===== config.mk =====
export PLATFORM = asap7
export DESIGN_NAME = step_pulse_gen_flat
export DESIGN_NICKNAME = d
export VERILOG_FILES = /design/src/rtl/step_gen_pkg.sv /design/src/rtl/step_pulse_gen_if.sv /design/src/rtl/ms_tick_gen.sv /design/src/rtl/step_pulse_gen.sv /design/src/flat_wrapper.sv
export SDC_FILE = /design/constraint.sdc
export NUM_CORES = 1
export LEC_CHECK = 0
export BUFFER_PORTS_ARGS = -buffer_cell BUFx2_ASAP7_75t_R
export CORE_AREA = 1 1 12.8 13
export CORNER = WC
export DETAILED_ROUTE_END_ITERATION = 10
export DIE_AREA = 0 0 13.8 14
export PLACE_DENSITY = 0.8
export SYNTH_ARGS = -nofsm -noshare
export SYNTH_HDL_FRONTEND = slang
export SYNTH_HIERARCHICAL = 1
export SYNTH_MINIMUM_KEEP_SIZE = 0
export SYNTH_SLANG_ARGS = --single-unit

===== constraint.sdc =====
# times in ps, capacitances in fF
create_clock -name clk100MHz -period 1135 [get_ports clk100MHz]
set_input_delay 227 -clock clk100MHz [delete_from_list [all_inputs] [get_ports clk100MHz]]
set_output_delay 227 -clock clk100MHz [all_outputs]
set_load 1 [all_outputs]

===== src/rtl/step_gen_pkg.sv =====
// Shared types and constants for the step pulse generator.
//   state_e      : IDLE / HIGH / LOW burst states
//   COUNT_W      : width of burst length and sent counter
//   PERIOD_W     : width of period and per-state ms counter
//   DEF_TICK_DIV : default clk100MHz cycles per 1 ms tick
//   DEF_PULSE_MS : default X high time in ms
package step_gen_pkg;

  localparam int unsigned COUNT_W      = 20;
  localparam int unsigned PERIOD_W     = 12;
  localparam int unsigned DEF_TICK_DIV = 100000;
  localparam int unsigned DEF_PULSE_MS = 10;

  typedef enum logic [1:0] {
    IDLE = 2'd0,
    HIGH = 2'd1,
    LOW  = 2'd2
  } state_e;

  // Increment that sticks at all-ones.
  function automatic logic [COUNT_W-1:0] sat_inc(input logic [COUNT_W-1:0] v);
    return (v == {COUNT_W{1'b1}}) ? v : v + COUNT_W'(1);
  endfunction

endpackage


===== src/rtl/step_pulse_gen_if.sv =====
// Control/status bundle of the step pulse generator.
//   start, stop           : single-cycle burst request / abort
//   period_ms, burst_len  : burst configuration, latched on accepted start
//   X, busy, done         : step output, burst active, end-of-burst pulse
//   sent_count            : steps emitted in current/last burst
interface step_pulse_gen_if;
  import step_gen_pkg::*;

  logic                start;
  logic                stop;
  logic [PERIOD_W-1:0] period_ms;
  logic [COUNT_W-1:0]  burst_len;
  logic                X;
  logic                busy;
  logic                done;
  logic [COUNT_W-1:0]  sent_count;

  modport master (
    output start, stop, period_ms, burst_len,
    input  X, busy, done, sent_count
  );

  modport slave (
    input  start, stop, period_ms, burst_len,
    output X, busy, done, sent_count
  );

endinterface


===== src/rtl/ms_tick_gen.sv =====
// Millisecond prescaler: one-cycle tick every TICK_DIV clocks.
//   clk100MHz, reset_n : clock, async active-low reset
//   i_clr              : synchronous restart of the prescaler
//   o_tick_c           : combinational tick, high on the last cycle of each ms
module ms_tick_gen
  import step_gen_pkg::*;
#(
  parameter int unsigned TICK_DIV = DEF_TICK_DIV
) (
  input  logic clk100MHz,
  input  logic reset_n,
  input  logic i_clr,
  output logic o_tick_c
);

  localparam int unsigned PRE_W = (TICK_DIV > 1) ? $clog2(TICK_DIV) : 1;
  localparam logic [PRE_W-1:0] PRE_LAST = PRE_W'(TICK_DIV - 1);

  logic [PRE_W-1:0] r_pre;

  // Free-running divider, restarted by i_clr.
  always_ff @(posedge clk100MHz or negedge reset_n) begin
    if (!reset_n) begin
      r_pre <= '0;
    end else if (i_clr || (r_pre == PRE_LAST)) begin
      r_pre <= '0;
    end else begin
      r_pre <= r_pre + PRE_W'(1);
    end
  end

  assign o_tick_c = (r_pre == PRE_LAST) && !i_clr;

endmodule


===== src/rtl/step_pulse_gen.sv =====
// Step pulse burst generator.
//   clk100MHz, reset_n : clock, async active-low reset
//   bus (slave)        : start/stop/period_ms/burst_len in,
//                        X/busy/done/sent_count out (all registered)
// X is high PULSE_MS ms and repeats every P ms, P = latched period_ms
// clamped to at least PULSE_MS+1. burst_len 0 runs until stop.
module step_pulse_gen
  import step_gen_pkg::*;
#(
  parameter int unsigned TICK_DIV = DEF_TICK_DIV,
  parameter int unsigned PULSE_MS = DEF_PULSE_MS
) (
  input  logic              clk100MHz,
  input  logic              reset_n,
  step_pulse_gen_if.slave   bus
);

  localparam logic [PERIOD_W-1:0] HIGH_MS = PERIOD_W'(PULSE_MS);

  state_e              r_state;
  logic                r_x;
  logic                r_busy;
  logic                r_done;
  logic [COUNT_W-1:0]  r_sent;
  logic [COUNT_W-1:0]  r_burst;
  logic [PERIOD_W-1:0] r_period;
  logic [PERIOD_W-1:0] r_ms_cnt;

  logic                w_tick;
  logic                w_accept;
  logic [PERIOD_W-1:0] w_low_ms;

  assign w_accept = (r_state == IDLE) && bus.start;

  // Short periods clamp to PULSE_MS+1, which leaves exactly 1 ms of LOW.
  assign w_low_ms = (r_period <= HIGH_MS) ? PERIOD_W'(1) : (r_period - HIGH_MS);

  ms_tick_gen #(
    .TICK_DIV (TICK_DIV)
  ) u_tick (
    .clk100MHz (clk100MHz),
    .reset_n   (reset_n),
    .i_clr     (w_accept),
    .o_tick_c  (w_tick)
  );

  // Burst FSM; outputs change together with the state.
  always_ff @(posedge clk100MHz or negedge reset_n) begin
    if (!reset_n) begin
      r_state  <= IDLE;
      r_x      <= 1'b0;
      r_busy   <= 1'b0;
      r_done   <= 1'b0;
      r_sent   <= '0;
      r_burst  <= '0;
      r_period <= '0;
      r_ms_cnt <= '0;
    end else begin
      r_done <= 1'b0;
      case (r_state)
        IDLE: begin
          if (bus.start) begin
            r_period <= bus.period_ms;
            r_burst  <= bus.burst_len;
            r_sent   <= COUNT_W'(1);   // first step rises on this edge
            r_ms_cnt <= '0;
            r_state  <= HIGH;
            r_x      <= 1'b1;
            r_busy   <= 1'b1;
          end
        end
        HIGH: begin
          if (bus.stop) begin
            r_state  <= IDLE;
            r_x      <= 1'b0;
            r_busy   <= 1'b0;
            r_done   <= 1'b1;
            r_ms_cnt <= '0;
          end else if (w_tick) begin
            if (r_ms_cnt == HIGH_MS - PERIOD_W'(1)) begin
              r_state  <= LOW;
              r_x      <= 1'b0;
              r_ms_cnt <= '0;
            end else begin
              r_ms_cnt <= r_ms_cnt + PERIOD_W'(1);
            end
          end
        end
        LOW: begin
          if (bus.stop) begin
            r_state  <= IDLE;
            r_busy   <= 1'b0;
            r_done   <= 1'b1;
            r_ms_cnt <= '0;
          end else if (w_tick) begin
            if (r_ms_cnt == w_low_ms - PERIOD_W'(1)) begin
              r_ms_cnt <= '0;
              if ((r_burst != '0) && (r_sent == r_burst)) begin
                r_state <= IDLE;
                r_busy  <= 1'b0;
                r_done  <= 1'b1;
              end else begin
                r_state <= HIGH;
                r_x     <= 1'b1;
                r_sent  <= sat_inc(r_sent);
              end
            end else begin
              r_ms_cnt <= r_ms_cnt + PERIOD_W'(1);
            end
          end
        end
        default: begin
          r_state <= IDLE;
          r_x     <= 1'b0;
          r_busy  <= 1'b0;
        end
      endcase
    end
  end

  assign bus.X          = r_x;
  assign bus.busy       = r_busy;
  assign bus.done       = r_done;
  assign bus.sent_count = r_sent;

endmodule


===== src/flat_wrapper.sv =====
// flat-port wrapper written by rule: the top's interface ports become plain ports
module step_pulse_gen_flat import step_gen_pkg::*;
#(
  parameter int unsigned TICK_DIV = DEF_TICK_DIV,
  parameter int unsigned PULSE_MS = DEF_PULSE_MS
)
  (clk100MHz, reset_n, bus_start, bus_stop, bus_period_ms, bus_burst_len, bus_X, bus_busy, bus_done, bus_sent_count);
  step_pulse_gen_if bus_i ();
  input  logic clk100MHz;
  input  logic reset_n;
  input wire logic [$bits(bus_i.start)-1:0] bus_start;
  input wire logic [$bits(bus_i.stop)-1:0] bus_stop;
  input wire logic [$bits(bus_i.period_ms)-1:0] bus_period_ms;
  input wire logic [$bits(bus_i.burst_len)-1:0] bus_burst_len;
  output wire logic [$bits(bus_i.X)-1:0] bus_X;
  output wire logic [$bits(bus_i.busy)-1:0] bus_busy;
  output wire logic [$bits(bus_i.done)-1:0] bus_done;
  output wire logic [$bits(bus_i.sent_count)-1:0] bus_sent_count;
  assign bus_i.start = bus_start;
  assign bus_i.stop = bus_stop;
  assign bus_i.period_ms = bus_period_ms;
  assign bus_i.burst_len = bus_burst_len;
  assign bus_X = bus_i.X;
  assign bus_busy = bus_i.busy;
  assign bus_done = bus_i.done;
  assign bus_sent_count = bus_i.sent_count;
  step_pulse_gen #(.TICK_DIV(TICK_DIV), .PULSE_MS(PULSE_MS)) u_core (.clk100MHz(clk100MHz), .reset_n(reset_n), .bus(bus_i));
endmodule

==> impl_metrics.csv <==
group,metric,value,unit
cts,root_buffer,"BUFx4",
setup_path,path_class,"flip-flop to flip-flop",
sta,rsz0062_at_grt,"false",
floorplan,die-width,13.80,um
setup_path,cp.arrival,950,ps
floorplan,die_h,14,um
cts,clock_path_buffers,2,
logic_synthesis,syn_inst,591,
placed_design,port-buffer-count,58,
finish,diodes,0,
setup_path,critPathMaxFanout,20,
cts,postCtsSetupRepairBufs,0,
drt,wl_per_cell,1.951,um
global_route,grt-ovfl-total,0,
sta,hold_viol_final,0,
cts,cts_tree,"built",
pwr,powerDensity,2660,mW/mm^2
sta,finalSetupViolations,0,
setup_path,crit_path_start_kind,"flip-flop",
global_route,grt_max_degree,55,
drt,firstDrtPassIters,4,
floorplan,row_count,44,
finish,instances_no_fill,798,
finish,final_cell_area,89.91,um^2
pwr,ir_drop,0.0008159,V
min_path,hp-class,"flip-flop to flip-flop",
logic_synthesis,postSynthAreaPerCell,0.1367,um^2
placed_design,hpwl,1169,um
sta,layout_min_cycle_time,883.9,ps
sta,worst_slew_pin_slew,249.2,ps
cts,cts_resized,0,
finish,drive_above_1_share,27.18,%
drt,routed_wl,1557,um
floorplan,start_util,57.77,%
cts,clk_latency,96,ps
sta,slew_headroom,22.14,%
run_status,status,"completed",
cts,cts_buffers,9,
drt,vias_per_cell,7.321,
sta,fin_skew,8.015,ps
pwr,cellLeakagePower,890.2,nW
global_route,grt_pass1_vias,5322,
global_route,grt_usage,10.07,%
cts,htreeDepth,3,
job,maxCapViolCount,0,
sta,period_share,77.88,%
placed_design,dp_cells,784,
drt,vias,5842,
setup_path,crit_required,1201,ps
sta,setup_tns,0,ps
placed_design,place_congestion,0.5650,
finish,nNetsFinal,743,
sta,slew_viol_final,0,
cts,clk_pin_slew,36,ps
sta,fmax,1.131,GHz
logic_synthesis,seq_area_frac_synth,40.35,%
logic_synthesis,ys_types,35,
cts,cts_hold_buf,0,
finish,areaGrowthSynthToFinish,11.30,%
drt,postRouteAntennaNets,0,
setup_path,critPathCaptureType,"flip-flop",
floorplan,core-area,139.9,um^2
drt,drt_iter0_markers,169,
floorplan,pin_count,59,
global_route,grt_first_pass_wirelength,2538,um
cts,cts.sinks,86,
floorplan,dieArea,193.2,um^2
placed_design,placed_cell_area,88.19,um^2
logic_synthesis,syn_area,80.79,um^2
drt,drc,0,
logic_synthesis,ys_warn_count,34,
logic_synthesis,ys_ff_latch,86,
## state kept, by name, indices dropped and copies added (netlist names)
name and flops:
u_core/r_state 2, u_core/bus.sent_count 20, u_core/r_period 12, u_core/u_tick/r_pre 17, u_core/bus.busy 1, u_core/bus.done 1, u_core/r_burst 20, u_core/bus.X 1
u_core/r_ms_cnt 12
## cells in the mapped netlist, drive strengths merged
library cell	instances	area share (%)
OR5	7	1.0
XOR2	7	1.4
OR3	31	3.4
NAND2	29	3.1
AO22	2	0.32
BUF	39	4.0
OA211	9	1.3
AOI21	4	0.58
INV	57	3.1
AO31	2	0.58
OA33	1	0.18
AND3	24	2.6
OR2	18	2.0
AOI22	2	0.36
OR4	16	2.1
AO32	11	1.6
OA21	24	3.0
OAI21	24	3.5
NOR3	3	0.60
AND2	22	2.4
AND4	16	2.0
NAND3	5	0.99
AND5	8	1.2
AOI211	1	0.22
NOR2	40	4.3
XNOR2	31	6.2
DFFASRHQN	86	40
TIEHI	2	0.11
AO21	70	7.6
## power breakdown
part	switching, W	total, W	leakage, nW	internal [W]
sequential	0.0000186	0.0000898	177	0.0000710
clock	0.0000223	0.0000439	29.9	0.0000216
combinational	0.0000459	0.000105	683	0.0000589
total	0.0000867	0.000239	890	0.000152
## cells in the final DEF (no fill, tap or decap)
cell,count
XNOR2x2,31
BUFx8,3
NOR3x1,3
XOR2x2,7
NAND2x1,29
BUFx2,60
BUFx10,1
DFFASRHQNx1,86
AOI211x1,1
INVx3,1
AO22x1,2
OR5x1,6
AO21x2,1
OR5x2,1
AO31x2,2
AND4x1,16
TIEHIx1,86
BUFx4,10
AOI22x1,2
OR4x2,2
AOI21x1,4
AO32x1,11
AO21x1,69
INVx1,56
OR2x2,17
AND3x1,24
OA33x2,1
OR2x4,1
OR3x1,31
OA211x2,9
OR4x1,14
OA21x2,24
OAI21x1,24
AND2x2,22
AND5x1,8
NOR2x1,40
NAND3x1,5
## worst max-delay path, stage by stage, from the launching register on
cell	delay, ps
DFFASRHQNx1	125
OR4x1	77
OR4x1	87
OR4x1	84
OR5x1	102
OR4x1	80
OR3x1	49
AND3x1	34
NAND2x1	103
AO32x1	75
AO32x1	39
## metal layers
layer  routed length (um)  GRT usage (%)
M2                    562          22.22
M3                    808          20.97
M4                    135          2.480
M5                     50          3.532
M6                      0              0
M7                      0              0
## area by class of cell
| type | count | area, um^2 |
|---|---|---|
| fillers | 727 | 49.94 |
| well taps | 88 | 2.566 |
| flip-flops and latches | 86 | 32.60 |
| clock buffers | 14 | 1.720 |
| tie cells | 86 | 3.762 |
| inverters | 57 | 2.522 |
| multi-input cells | 407 | 42.34 |
| repair buffers | 60 | 4.403 |
## cell families (layout without fill, tap and decap cells)
kind of cell / after synthesis / after routing / share of synthesized area [%]
flip-flops: 86 / 86 / 40.35
AO/OA/AOI/OAI: 150 / 150 / 19.22
AND/OR/NAND/NOR: 219 / 219 / 25.65
XOR/XNOR: 38 / 38 / 7.544
other: 2 / 86 / 0.1083
buffers and inverters: 96 / 131 / 7.129
## worst paths after layout
path / startpoint / end / cells after the start / slack, ps
setup / recovery: u_core/bus.sent_count[4] / u_core/bus.sent_count[17] / 10 / 251
min in group asynchronous: reset_n / u_core/r_ms_cnt[1] / 1 / 172
max in group asynchronous: reset_n / u_core/u_tick/r_pre[8] / 2 / 748
setup reg to reg: u_core/bus.sent_count[4] / u_core/bus.sent_count[17] / 10 / 251
hold / removal: u_core/bus.sent_count[14] / u_core/bus.sent_count[14] / 1 / 101
hold reg to reg: u_core/bus.sent_count[14] / u_core/bus.sent_count[14] / 1 / 101
## metrics by stage
stage               worst slack (ps)  hold slack (ps)  total power (W)  utilization [%]
floorplan                      277.8            90.34        0.0001841                -
global placement               258.8            99.09        0.0001943            63.06
detailed placement             244.6            98.75        0.0001958            63.06
CTS                            260.9            98.42        0.0002390            64.29
global route                   227.5            102.4        0.0002477            64.29
finish                         251.1            101.0        0.0002392            64.29
Power figures use the tool's default switching activity.
